<file path="src/rtl/regfile_port_seq.sv">
// ---------------------------------------------------------------------------
// regfile_port_seq
// Shares one single-ported register-file array between the decode stage
// (two operand reads srcA/srcB) and the write-back stage (two result writes
// dstE/dstM). Requests arrive over valid/ready handshakes, are serialized
// onto the array port by a small FSM and complete with one-cycle done pulses.
// Register ID RNONE means "no register": it is skipped and costs no port cycle.
//
// Ports:
//   clk_i, rst_i              clock, asynchronous active-high reset
//   rd_valid_i/rd_ready_o     read request handshake (srcA_i, srcB_i)
//   rd_done_o, valA_o, valB_o read completion pulse and operand values
//   wr_valid_i/wr_ready_o     write request handshake (dstE_i/valE_i, dstM_i/valM_i)
//   wr_done_o                 write completion pulse
//   busy_o                    FSM not idle
//   rf_addr_o, rf_we_o, rf_wdata_o, rf_rdata_i   array port
// ---------------------------------------------------------------------------
module regfile_port_seq #(
    parameter int          DATA_W = 64,
    parameter logic [3:0]  RNONE  = 4'hF
) (
    input  logic              clk_i,
    input  logic              rst_i,
    input  logic              rd_valid_i,
    output logic              rd_ready_o,
    input  logic [3:0]        srcA_i,
    input  logic [3:0]        srcB_i,
    output logic              rd_done_o,
    output logic [DATA_W-1:0] valA_o,
    output logic [DATA_W-1:0] valB_o,
    input  logic              wr_valid_i,
    output logic              wr_ready_o,
    input  logic [3:0]        dstE_i,
    input  logic [3:0]        dstM_i,
    input  logic [DATA_W-1:0] valE_i,
    input  logic [DATA_W-1:0] valM_i,
    output logic              wr_done_o,
    output logic              busy_o,
    output logic [3:0]        rf_addr_o,
    output logic              rf_we_o,
    output logic [DATA_W-1:0] rf_wdata_o,
    input  logic [DATA_W-1:0] rf_rdata_i
);

    typedef enum logic [2:0] {
        S_IDLE = 3'd0,
        S_WR_E = 3'd1,
        S_WR_M = 3'd2,
        S_RD_A = 3'd3,
        S_RD_B = 3'd4,
        S_RD_W = 3'd5
    } state_t;

    localparam logic [DATA_W-1:0] ZERO_W = {DATA_W{1'b0}};

    state_t            state_q, state_d;
    logic [3:0]        src_a_q, src_a_d, src_b_q, src_b_d;
    logic [3:0]        dst_e_q, dst_e_d, dst_m_q, dst_m_d;
    logic [DATA_W-1:0] val_e_q, val_e_d, val_m_q, val_m_d;
    logic [DATA_W-1:0] stage_a_q, stage_a_d;
    logic [DATA_W-1:0] val_a_q, val_a_d, val_b_q, val_b_d;
    logic              rd_done_q, rd_done_d, wr_done_q, wr_done_d;
    logic              busy_q;
    logic [3:0]        rf_addr_q, rf_addr_d;
    logic              rf_we_q, rf_we_d;
    logic [DATA_W-1:0] rf_wdata_q, rf_wdata_d;
    logic              idle_s, wr_acc_s, rd_acc_s;

    // Writes win arbitration so write-back commits before the younger decode reads.
    assign idle_s     = (state_q == S_IDLE);
    assign wr_ready_o = !rst_i && idle_s;
    assign rd_ready_o = !rst_i && idle_s && !wr_valid_i;
    assign wr_acc_s   = idle_s && wr_valid_i;
    assign rd_acc_s   = idle_s && rd_valid_i && !wr_valid_i;

    // State register and all registered datapath/outputs.
    always_ff @(posedge clk_i or posedge rst_i) begin
        if (rst_i) begin
            state_q    <= S_IDLE;
            src_a_q    <= 4'h0;
            src_b_q    <= 4'h0;
            dst_e_q    <= 4'h0;
            dst_m_q    <= 4'h0;
            val_e_q    <= ZERO_W;
            val_m_q    <= ZERO_W;
            stage_a_q  <= ZERO_W;
            val_a_q    <= ZERO_W;
            val_b_q    <= ZERO_W;
            rd_done_q  <= 1'b0;
            wr_done_q  <= 1'b0;
            busy_q     <= 1'b0;
            rf_addr_q  <= 4'h0;
            rf_we_q    <= 1'b0;
            rf_wdata_q <= ZERO_W;
        end else begin
            state_q    <= state_d;
            src_a_q    <= src_a_d;
            src_b_q    <= src_b_d;
            dst_e_q    <= dst_e_d;
            dst_m_q    <= dst_m_d;
            val_e_q    <= val_e_d;
            val_m_q    <= val_m_d;
            stage_a_q  <= stage_a_d;
            val_a_q    <= val_a_d;
            val_b_q    <= val_b_d;
            rd_done_q  <= rd_done_d;
            wr_done_q  <= wr_done_d;
            busy_q     <= (state_d != S_IDLE);
            rf_addr_q  <= rf_addr_d;
            rf_we_q    <= rf_we_d;
            rf_wdata_q <= rf_wdata_d;
        end
    end

    // Request capture at acceptance; held otherwise.
    always_comb begin
        src_a_d = src_a_q;
        src_b_d = src_b_q;
        dst_e_d = dst_e_q;
        dst_m_d = dst_m_q;
        val_e_d = val_e_q;
        val_m_d = val_m_q;
        if (wr_acc_s) begin
            dst_e_d = dstE_i;
            dst_m_d = dstM_i;
            val_e_d = valE_i;
            val_m_d = valM_i;
        end else if (rd_acc_s) begin
            src_a_d = srcA_i;
            src_b_d = srcB_i;
        end else begin
            src_a_d = src_a_q;
        end
    end

    // Next-state logic; RNONE IDs skip their port cycle entirely.
    always_comb begin
        state_d = state_q;
        case (state_q)
            S_IDLE: begin
                if (wr_acc_s) begin
                    if (dstE_i != RNONE)      state_d = S_WR_E;
                    else if (dstM_i != RNONE) state_d = S_WR_M;
                    else                      state_d = S_IDLE;
                end else if (rd_acc_s) begin
                    if (srcA_i != RNONE)      state_d = S_RD_A;
                    else if (srcB_i != RNONE) state_d = S_RD_B;
                    else                      state_d = S_IDLE;
                end else begin
                    state_d = S_IDLE;
                end
            end
            S_WR_E:  state_d = (dst_m_q != RNONE) ? S_WR_M : S_IDLE;
            S_WR_M:  state_d = S_IDLE;
            S_RD_A:  state_d = (src_b_q != RNONE) ? S_RD_B : S_RD_W;
            S_RD_B:  state_d = S_RD_W;
            S_RD_W:  state_d = S_IDLE;
            default: state_d = S_IDLE;
        endcase
    end

    // Outputs: port drive follows the upcoming state so rf_* are registered;
    // read data arrives one cycle after its address and is staged until done.
    always_comb begin
        rf_addr_d  = 4'h0;
        rf_we_d    = 1'b0;
        rf_wdata_d = ZERO_W;
        case (state_d)
            S_WR_E: begin
                rf_addr_d  = dst_e_d;
                rf_we_d    = 1'b1;
                rf_wdata_d = val_e_d;
            end
            S_WR_M: begin
                rf_addr_d  = dst_m_d;
                rf_we_d    = 1'b1;
                rf_wdata_d = val_m_d;
            end
            S_RD_A:  rf_addr_d = src_a_d;
            S_RD_B:  rf_addr_d = src_b_d;
            default: rf_addr_d = 4'h0;
        endcase

        stage_a_d = stage_a_q;
        val_a_d   = val_a_q;
        val_b_d   = val_b_q;
        case (state_q)
            S_RD_B: stage_a_d = (src_a_q != RNONE) ? rf_rdata_i : ZERO_W;
            S_RD_W: begin
                // The last issued read is srcB if present, otherwise srcA.
                if (src_b_q != RNONE) begin
                    val_a_d = (src_a_q != RNONE) ? stage_a_q : ZERO_W;
                    val_b_d = rf_rdata_i;
                end else begin
                    val_a_d = rf_rdata_i;
                    val_b_d = ZERO_W;
                end
            end
            S_IDLE: begin
                if (rd_acc_s && (srcA_i == RNONE) && (srcB_i == RNONE)) begin
                    val_a_d = ZERO_W;
                    val_b_d = ZERO_W;
                end else begin
                    val_a_d = val_a_q;
                end
            end
            default: stage_a_d = stage_a_q;
        endcase

        rd_done_d = (state_q == S_RD_W) ||
                    (rd_acc_s && (srcA_i == RNONE) && (srcB_i == RNONE));
        wr_done_d = (((state_q == S_WR_E) || (state_q == S_WR_M)) && (state_d == S_IDLE)) ||
                    (wr_acc_s && (dstE_i == RNONE) && (dstM_i == RNONE));
    end

    assign valA_o     = val_a_q;
    assign valB_o     = val_b_q;
    assign rd_done_o  = rd_done_q;
    assign wr_done_o  = wr_done_q;
    assign busy_o     = busy_q;
    assign rf_addr_o  = rf_addr_q;
    assign rf_we_o    = rf_we_q;
    assign rf_wdata_o = rf_wdata_q;

endmodule
</file>
<file path="config.mk">
export PLATFORM = asap7
export DESIGN_NAME = regfile_port_seq
export DESIGN_NICKNAME = d
export VERILOG_FILES = /design/src/rtl/regfile_port_seq.sv
export SDC_FILE = /design/constraint.sdc
export NUM_CORES = 1
export LEC_CHECK = 0
export BUFFER_PORTS_ARGS = -buffer_cell BUFx2_ASAP7_75t_R
export CAP_MARGIN = 20
export CORE_MARGIN = 1
export CORE_UTILIZATION = 38
export CORNER = TC
export CTS_CLUSTER_SIZE = 40
export DETAILED_ROUTE_END_ITERATION = 6
export PLACE_DENSITY = 0.67
export SLEW_MARGIN = 40
export SYNTH_ARGS = -nofsm -noshare
export SYNTH_HDL_FRONTEND = slang
export SYNTH_SLANG_ARGS = --single-unit
export TNS_END_PERCENT = 10
</file>
<file path="constraint.sdc">
# times in ps, capacitances in fF
create_clock -name clk_i -period 2050 [get_ports clk_i]
set_clock_uncertainty 5 [all_clocks]
set_input_delay 102.5 -clock clk_i [delete_from_list [all_inputs] [get_ports clk_i]]
set_output_delay 102.5 -clock clk_i [all_outputs]
set_load 2 [all_outputs]
</file>
### Word-level counts from Yosys, hierarchy flattened

Index checks and enable logic that the tools add are counted.

| cells by class | value |
|---|---|
| equality and inequality tests | 21 |
| multiplexer cells | 27 |
| reductions and logical operators | 21 |

Operators by type and width:

| operator | number |
|---|---|
| $mux W64 | 7 |
| $pmux W64 S2 | 3 |
| $ne A4 B4 Y1 const B | 7 |
| $mux W4 | 6 |
| $eq A4 B4 Y1 const B | 4 |
| $pmux W4 S4 | 1 |
| $eq A3 B2 Y1 const B | 4 |
| $mux W3 | 4 |
| $pmux W3 S4 | 1 |
| $logic_and A1 B1 Y1 | 10 |
| $eq A3 B3 Y1 const B | 3 |
| $eq A3 B1 Y1 const B | 2 |
| $logic_not A3 Y1 | 2 |
| $mux W2 | 3 |
| $logic_or A1 B1 Y1 | 3 |
| $reduce_bool A3 Y1 | 1 |
| $logic_not A1 Y1 | 2 |
| $mux W1 | 2 |
| $ne A2 B1 Y1 const B | 1 |
| $reduce_and A2 Y1 | 1 |
| $reduce_bool A2 Y1 | 1 |
| $reduce_or A2 Y1 | 1 |

| storage, ports and cells | value |
|---|---|
| register bits after elaboration | 411 |
| output and inout port bits | 202 |
| word-level logic and storage cells | 85 |

### Longest topological paths before layout

Gate-level depths: netlist of the first run.

| depth | value |
|---|---|
| depth in word-level cells | 9 |
| gate-level depth with buffers | 10 |
| mapped depth without buffers | 6 |

### Worst setup path after synthesis of the first run

No wires, ideal clock.

| timing | value |
|---|---|
| path kind | input to output |
| from | input rst_i |
| to | output wr_ready_o |
| arrival | 1261.7 ps |
| setup slack | 680.8 ps |
| stages on the path | 2 |
| cells stage by stage | INVx1 -> AND2x2 |

| between the ends | value |
|---|---|
| word-level cells in the longest chain between the ends | 2 |

Ends and longest elaborated chain:

| item | RTL line | RTL |
|---|---|---|
| from (decl) | 23 | `input logic rst_i,` |
| $logic_not A1 Y1 (no line) | -- |  |
| $logic_and A1 B1 Y1 | 71 | `assign wr_ready_o = !rst_i && idle_s;` |
| to (decl) | 32 | `output logic wr_ready_o,` |

No other way between the ends.

### Worst setup path after layout of the first run

| timing | value |
|---|---|
| from | register state_q[2] |
| to | register rf_wdata_q[33] (netlist: rf_wdata_o[33]) |

RTL lines:

| item | RTL line | RTL |
|---|---|---|
| from (decl) | 56 | `state_t state_q, state_d;` |
| from (signal assigned) | 96 | `state_q <= state_d;` |
| $logic_not A3 Y1 | 70 | `assign idle_s = (state_q == S_IDLE);` |
| $logic_and A1 B1 Y1 | 73 | `assign wr_acc_s = idle_s && wr_valid_i;` |
| $mux W64 | 123 | `if (wr_acc_s) begin` |
| named net val_m_d[33] | 59 | `logic [DATA_W-1:0] val_e_q, val_e_d, val_m_q, val_m_d;` |
| $pmux W64 S2 | 168 | `case (state_d)` |
| named net rf_wdata_d[33] | 66 | `logic [DATA_W-1:0] rf_wdata_q, rf_wdata_d;` |
| to (signal assigned) | 111 | `rf_wdata_q <= rf_wdata_d;` |
| to (decl) | 66 |  |

The timed path passes the listed nets, and every way through them passes these cells.
A chain may end at the register's enable or synchronous reset.

==> metrics, run 1 <==
M4 Routed Length=813 um; final WL=5240 um; run status=finished, final reports clean; Initial Util=38.3%; global-route wire length before repair=7910 um; post-synthesis async set-or-reset flop share=100%; leading cell type by number of instances after synthesis=DFFASRHQNx1; Top FF cell, synth=DFFASRHQNx1; Max Cap Viol=0; Synth Instances=1313; Vias/cell=7.11; wire length per cell=2.38 um; PwrDens=3230 nW/um^2; nets=2233; Worst path most repeated cell=BUFx16f; pin count of the biggest net entering global routing=130; area leader, netlist=DFFASRHQNx1; Tot Pwr=875 uW; setup TNS=0 ps; Synth warnings=1; CP required=2125 ps; Worst path slowest cell=DFFASRHQNx1; vias=15689; Startpoint Class=flip-flop; Slew @ Worst Pin=216 ps; Final Hold Fails=0; area grow syn2layout=27.9%; row cnt=87; Register Area=130 um^2; final setup fails=0; worst hold slack=20.5 ps; I/O Pins=414; All-Layer GR Usage=9.30%; Fillers=2653; worst min-delay path class=input pin to async pin; Hold-fix buffers, CTS=0; post-CTS resize count=0; worst-skew pair later-pin latency=93 ps; Max clock buf depth=3; Peak Freq=1.90 GHz; Multi-input gate area=61.7 um^2; Pre-antenna DRT Iters=4; Synth top area share=61.3%; CP endpoint kind=flip-flop; commonest cells in the netlist=DFFASRHQNx1 (343), INVx1 (276), AO21x1 (141); total CTS buffers=20; pre-CTS worst setup slack=1478 ps; minimum clock period=525 ps; total die area=657 um^2; die height=25.6 um; crit path DAT=601 ps; post-route cell area=271 um^2; CTS tree=done; post-detail-place hpwl=3590 um; maximum VDD drop=0.943 mV; Die X=25.6 um; RSZ-0062 raised after global routing=false; flops & latches, synth=343; CTS clk-pin slew, worst paths=18 ps; antenna-violating nets left=0; Distinct cells, synth=26; Leakage=176 nW; H-tree level count=1; Crit Path Max Fanout=33; final setup margin=1525 ps; vias in the first global route=14260; clock root buffer=BUFx8; WL M3=2360 um; Core ar.=554 um^2; Final period util=25.6%; total grt overflow=0; Avg Inst Size Synth=0.162 um^2; clock sink count=343; CP Cell Sequence=AND4x1 > BUFx3 > BUFx16f > BUFx12f > BUFx3 > BUFx16f > BUFx3 > BUFx16f > BUFx16f > NOR2x1 > AO21x1 > AO32x1; drt drc=0; WL M2=1860 um; Placer Congestion=0.575; number of port buffers=413; CP Class=flip-flop to flip-flop; postcts setup bufs=0; fin. max-slew vios=0; Diodes inserted=0; sequential area share after synthesis=61.3%; Area contributors post-synth=DFFASRHQNx1 (61%), AO21x1 (5.8%), INVx1 (5.7%); slowest stage delay, CP=84 ps; Cell Area, Synth=212 um^2; Slew HR=32.4%; dpl cell area=258 um^2; detailed router's first-iteration violation count=469; fraction of layout cells with a size suffix above 1=28.2%
per-layer routing:
layer | GRT usage, % | vias up | part of all wire, %
M7 | 0 | - | 0
M6 | 0 | 0 | 0
M3 | 17.5 | 1305 | 45
M5 | 2.20 | 0 | 4.0
M1 | - | 5490 | -
M4 | 4.15 | 211 | 16
M2 | 22.2 | 8683 | 35
layout by cell type (no fill, tap or decap):
cell type and count:
BUFx2 416, AO32x2 10, AND2x2 7, INVx4 5, AND2x4 1, BUFx6f 2, DFFASRHQNx1 343, BUFx3 12
AND3x1 69, BUFx12f 8, TIEHIx1 343, INVx8 1, CKINVDCx5p33 1, NOR2x1 77, BUFx8 6, NAND3x1 2
AND4x1 8, AO22x1 64, OR4x1 5, INVx2 1, AO221x1 69, INVx1 274, AO32x1 59, AO21x1 141
BUFx16f 31, OA21x2 64, BUFx24 3, BUFx4 1, AND3x2 1, OR3x1 4, AOI221x1 1, XOR2x2 1
AOI22x1 1, BUFx10 2
area by class of cell:
type / count / share of cell area (%)
clock buffer: 29 / 2.75
clock inverter: 5 / 0.269
inverter: 277 / 4.50
multi-input combinational: 584 / 22.7
sequential: 343 / 47.9
tap: 174 / 1.87
tie: 343 / 5.53
timing repair buffer: 452 / 14.4
through the flow:
stage	util, %	std cells
finish	48.9	2207
global route	48.9	2207
CTS	47.9	2190
detailed placement	46.5	2156
global placement	46.1	2149
floorplan	-	1655
worst paths after layout:
path / from / endpoint / slack (ps) / depth (start not counted)
hold reg to reg: valB_o[20] / valB_o[20] / 64 / 2
setup reg to reg: state_q[2] / rf_wdata_o[33] / 1525 / 12
min in group clk_i: valM_i[42] / val_m_q[42] / 25 / 2
max in group asynchronous: rst_i / val_m_q[58] / 1727 / 7
setup / recovery: state_q[2] / rf_wdata_o[33] / 1525 / 12
hold / removal: rst_i / valB_o[50] / 20 / 2
cells by family (layout without fill, tap and decap cells):
kind of cell,Yosys count,count (layout),share of synthesized area [%]
compound gates,409,409,21.6
buf+inv,385,763,9.60
flops,343,343,61.3
simple gates,174,174,7.37
other cells,1,343,0.0206
xor+xnor,1,1,0.0756
report_power, final:
| group | internal, mW | leakage (nW) | switching (mW) | total (mW) |
|---|---|---|---|---|
| clock network | 0.0769 | 12.1 | 0.0702 | 0.147 |
| registers | 0.314 | 56.7 | 0.0320 | 0.346 |
| logic | 0.178 | 107 | 0.204 | 0.382 |
critical path, delay by kind of cell (launching register included):
kind                   cells  cell delay, ps
buffers and inverters      8             270
DFF                        1              84
AOI/OAI and AO/OA          2              57
and+or+nand+nor            2              55
sequential cells by signal, summed over array words and instances (netlist names):
register	flops
rd_done_o	1
valB_o	64
src_b_q	4
wr_done_o	1
rf_addr_o	4
state_q	3
stage_a_q	64
valA_o	64
rf_wdata_o	64
rf_we_o	1
val_m_q	64
dst_m_q	4
src_a_q	4
busy_o	1
(Power assumes the default switching activity.)
==> run 2: changes to the inputs <==
==> constraint.sdc (replaced) <==
# times in ps, capacitances in fF
create_clock -name clk_i -period 530 [get_ports clk_i]
set_clock_uncertainty 5 [all_clocks]
set_input_delay 26.5 -clock clk_i [delete_from_list [all_inputs] [get_ports clk_i]]
set_output_delay 26.5 -clock clk_i [all_outputs]
set_load 2 [all_outputs]
==> metrics, run 2 (synthesis results as in run 1) <==
final WL=6240 um; drt drc=0; Slew @ Worst Pin=191 ps; Startpoint Class=flip-flop; CP endpoint kind=flip-flop; worst-skew pair later-pin latency=91 ps; CP required=594 ps; CP Buf/Inv Count=4; antenna-violating nets left=0; CP Cell Sequence=AND3x2 > AND3x1 > BUFx3 > AOI221x1 > INVx2 > AND2x4 > BUFx16f > AO32x2 > BUFx2; minimum clock period=447 ps; global-route wire length before repair=8760 um; die height=25.6 um; Diodes inserted=0; vias=19537; crit path DAT=511 ps; clock sink count=343; Peak Freq=2.24 GHz; PwrDens=11600 nW/um^2; area grow syn2layout=51.3%; M4 Routed Length=1020 um; Register Area=130 um^2; Final Hold Fails=0; Worst path slowest cell=DFFASRHQNx1; total CTS buffers=20; pin count of the biggest net entering global routing=137; Slew HR=40.2%; slowest stage delay, CP=86 ps; R2R cell count=9; number of port buffers=413; nets=2937; Max clock buf depth=3; fraction of layout cells with a size suffix above 1=46.7%; run status=finished, final reports clean; most frequent cells in the layout=BUFx2 (1128), DFFASRHQNx1 (343), TIEHIx1 (343); WL M3=3010 um; WL M2=1970 um; clock root buffer=BUFx8; post-detail-place hpwl=3570 um; Tot Pwr=3.72 mW; maximum VDD drop=3.57 mV; CP Class=flip-flop to flip-flop; Initial Util=38.3%; vias in the first global route=16775; RSZ-0062 raised after global routing=false; Reg-to-Reg Start=state_q[0]; Pre-antenna DRT Iters=4; detailed router's first-iteration violation count=549; Fillers=2373; Vias/cell=6.71; H-tree level count=1; Max Cap Viol=0; dpl cell area=257 um^2; CTS tree=done; leading cell type in the layout, fill and taps excluded=BUFx2; final setup fails=0; fin. max-slew vios=0; Crit Path Max Fanout=48; row cnt=87; Multi-input gate area=61.7 um^2; post-route cell area=321 um^2; Placer Congestion=0.582; wire length per cell=2.14 um; All-Layer GR Usage=10.2%; worst min-delay path class=input pin to async pin; setup TNS=0 ps; R2R setup slack=83 ps; Leakage=223 nW; Die X=25.6 um; Final period util=84.4%; Core ar.=554 um^2; Worst R2R End=rf_wdata_o[49]; total grt overflow=0; kind of cell adding the most delay to the critical path=buffers and inverters; CTS clk-pin slew, worst paths=19 ps; I/O Pins=414; total die area=657 um^2
[run 2: power breakdown]
part	switching [mW]	total [mW]	internal [mW]
Combinational	0.895	1.80	0.909
Clock	0.277	0.574	0.297
Sequential	0.128	1.34	1.22
[run 2: routing by layer]
metal	GRT usage [%]	share of wire (%)
M7	0.0431	0
M3	20.2	48
M5	2.12	3.8
M2	23.5	31
M6	0.0870	0
M4	4.44	16
[run 2: cell type report]
type,instances,share of cell area (%)
sequential,343,40.5
timing repair buffer,1156,27.6
clock buffer,28,2.29
tap,174,1.58
multi-input combinational,584,19.2
inverter,277,3.83
tie,343,4.67
clock inverter,8,0.300
[run 2: how the worst max path moves through the flow]
| stage | slack (ps) | from | cells past startpoint | endpoint |
|---|---|---|---|---|
| after global routing | 79 | state_q[0] | 9 | rf_wdata_o[49] |
| after global placement | 120 | state_q[2] | 7 | rf_wdata_o[48] |
| after detailed placement | 117 | state_q[2] | 7 | rf_wdata_o[48] |
| after CTS | 92 | state_q[0] | 8 | rf_wdata_o[38] |
| final | 83 | state_q[0] | 9 | rf_wdata_o[49] |
| after floorplan | 60 | rst_i | 2 | wr_ready_o |
[run 2: per-stage QoR]
step	setup slack [ps]	hold WS (ps)	instances	utilization [%]
floorplan	60.0	28.2	1655	-
global placement	120	47.8	2151	46.2
detailed placement	117	48.1	2155	46.4
CTS	91.9	-48.9	2632	53.7
global route	79.3	-0.833	2913	57.9
finish	82.9	0.349	2913	57.9
[run 2: worst register-to-register path: cells and delay by family (launching register included)]
kind / cells / stage delay (ps)
DFF: 1 / 86
AOI/OAI and AO/OA: 2 / 108
buffers and inverters: 4 / 120
and+or+nand+nor: 3 / 107
[run 2: what timing repair did]
action / CTS / global route
gates resized for setup: 0 / 0
hold buffers: 441 / 273
endpoints found under the hold margin: 458 / 257
setup buffers: 0 / 0
==> run 3: changes to the inputs <==
==> constraint.sdc (replaced) <==
# times in ps, capacitances in fF
create_clock -name clk_i -period 470 [get_ports clk_i]
set_clock_uncertainty 5 [all_clocks]
set_input_delay 23.5 -clock clk_i [delete_from_list [all_inputs] [get_ports clk_i]]
set_output_delay 23.5 -clock clk_i [all_outputs]
set_load 2 [all_outputs]
==> metrics, run 3 (synthesis results as in run 1) <==
Vias/cell=6.71; R2R cell count=8; leading cell type in the layout, fill and taps excluded=BUFx2; detailed router's first-iteration violation count=614; CP endpoint kind=flip-flop; PwrDens=12900 nW/um^2; wire length per cell=2.21 um; vias in the first global route=16613; worst-skew pair later-pin latency=91 ps; Core ar.=554 um^2; setup TNS=0 ps; total grt overflow=0; CP Class=flip-flop to flip-flop; antenna-violating nets left=0; Placer Congestion=0.577; Die X=25.6 um; Crit Path Max Fanout=58; post-route cell area=326 um^2; pin count of the biggest net entering global routing=129; most frequent cells in the layout=BUFx2 (1210), DFFASRHQNx1 (343), TIEHIx1 (343); Register Area=130 um^2; maximum VDD drop=4.61 mV; CTS clk-pin slew, worst paths=18 ps; vias=20042; worst hold path depth=5; drt drc=0; row cnt=87; fraction of layout cells with a size suffix above 1=48.1%; Worst path most repeated cell=BUFx24; final setup fails=0; total CTS buffers=20; Slew HR=23.5%; Multi-input gate area=61.7 um^2; area grow syn2layout=53.7%; number of port buffers=413; nets=3016; slowest stage delay, CP=85 ps; crit path DAT=513 ps; CP Buf/Inv Count=3; CP Cell Sequence=AND3x2 > AND4x1 > AOI22x1 > BUFx6f > BUFx24 > BUFx24 > AO221x1 > OA21x2; Final period util=93.3%; worst min-delay path class=input pin to flip-flop; Leakage=227 nW; CTS tree=done; instance count on the critical path=8; post-detail-place hpwl=3530 um; clock root buffer=BUFx8; fin. max-slew vios=0; Startpoint Class=flip-flop; Max Cap Viol=0; Pre-antenna DRT Iters=4; Slew @ Worst Pin=245 ps; clock sink count=343; All-Layer GR Usage=10.4%; Diodes inserted=0; Fillers=2388; global-route wire length before repair=8910 um; total die area=657 um^2; Peak Freq=2.28 GHz; I/O Pins=414; H-tree level count=1; Initial Util=38.3%; run status=finished, final reports clean; dpl cell area=257 um^2; RSZ-0062 raised after global routing=false; final WL=6590 um; die height=25.6 um; CP required=544 ps; Worst path slowest cell=DFFASRHQNx1; Max clock buf depth=3; minimum clock period=438 ps; Final Hold Fails=0; kind of cell adding the most delay to the critical path=buffers and inverters
## run 3: cell type report
type,instances,share of cell area (%)
clock inverters,1,0.0268
flip-flops and latches,343,39.9
well taps,174,1.56
clock buffers,30,2.34
inverters,277,3.78
multi-input cells,584,18.9
tie cells,343,4.60
repair buffers,1235,28.9
## run 3: power by group
part	switching (mW)	internal, mW	leakage (nW)	total, mW
clock	0.297	0.337	11.8	0.634
combinational	1.02	1.03	159	2.05
sequential	0.148	1.37	56.7	1.52
total	1.47	2.73	227	4.20
## run 3: layer usage
layer	wire length, um	track usage [%]	part of all wire [%]
M2	2030	24.6	31
M6	0	0	0
M4	1070	4.10	16
M5	234	2.22	3.5
M3	3270	20.5	50
M7	0	0	0
## run 3: timing repair
item                      CTS  global route
hold endpoints to repair  403           291
hold buffers              438           357
setup buffers               0             0
## run 3: worst paths after layout
path	from	end	slack (ps)
max	state_q[2]	valA_o[63]	32
min	valM_i[62]	val_m_q[62]	3
max reg2reg	state_q[2]	valA_o[63]	32
min reg2reg	valB_o[27]	valB_o[27]	65
max in group asynchronous	rst_i	stage_a_q[52]	297
min in group asynchronous	rst_i	val_m_q[29]	17
## run 3: metrics by stage
stage	util [%]	setup slack (ps)	power (mW)	cells	hold slack (ps)
finish	58.8	31.5	4.20	2987	2.67
global route	58.8	34.7	4.33	2987	-1.94
CTS	53.5	83.6	3.97	2621	-51.3
detailed placement	46.3	100	3.09	2152	44.9
global placement	46.2	106	3.08	2151	44.8
floorplan	-	6.03	2.70	1655	25.2
## run 3: worst register-to-register path: stages, from the launching register on
cell and delay (ps):
DFFASRHQNx1 85, AND3x2 48, AND4x1 39, AOI22x1 23
BUFx6f 30, BUFx24 38, BUFx24 60, AO221x1 79
OA21x2 19
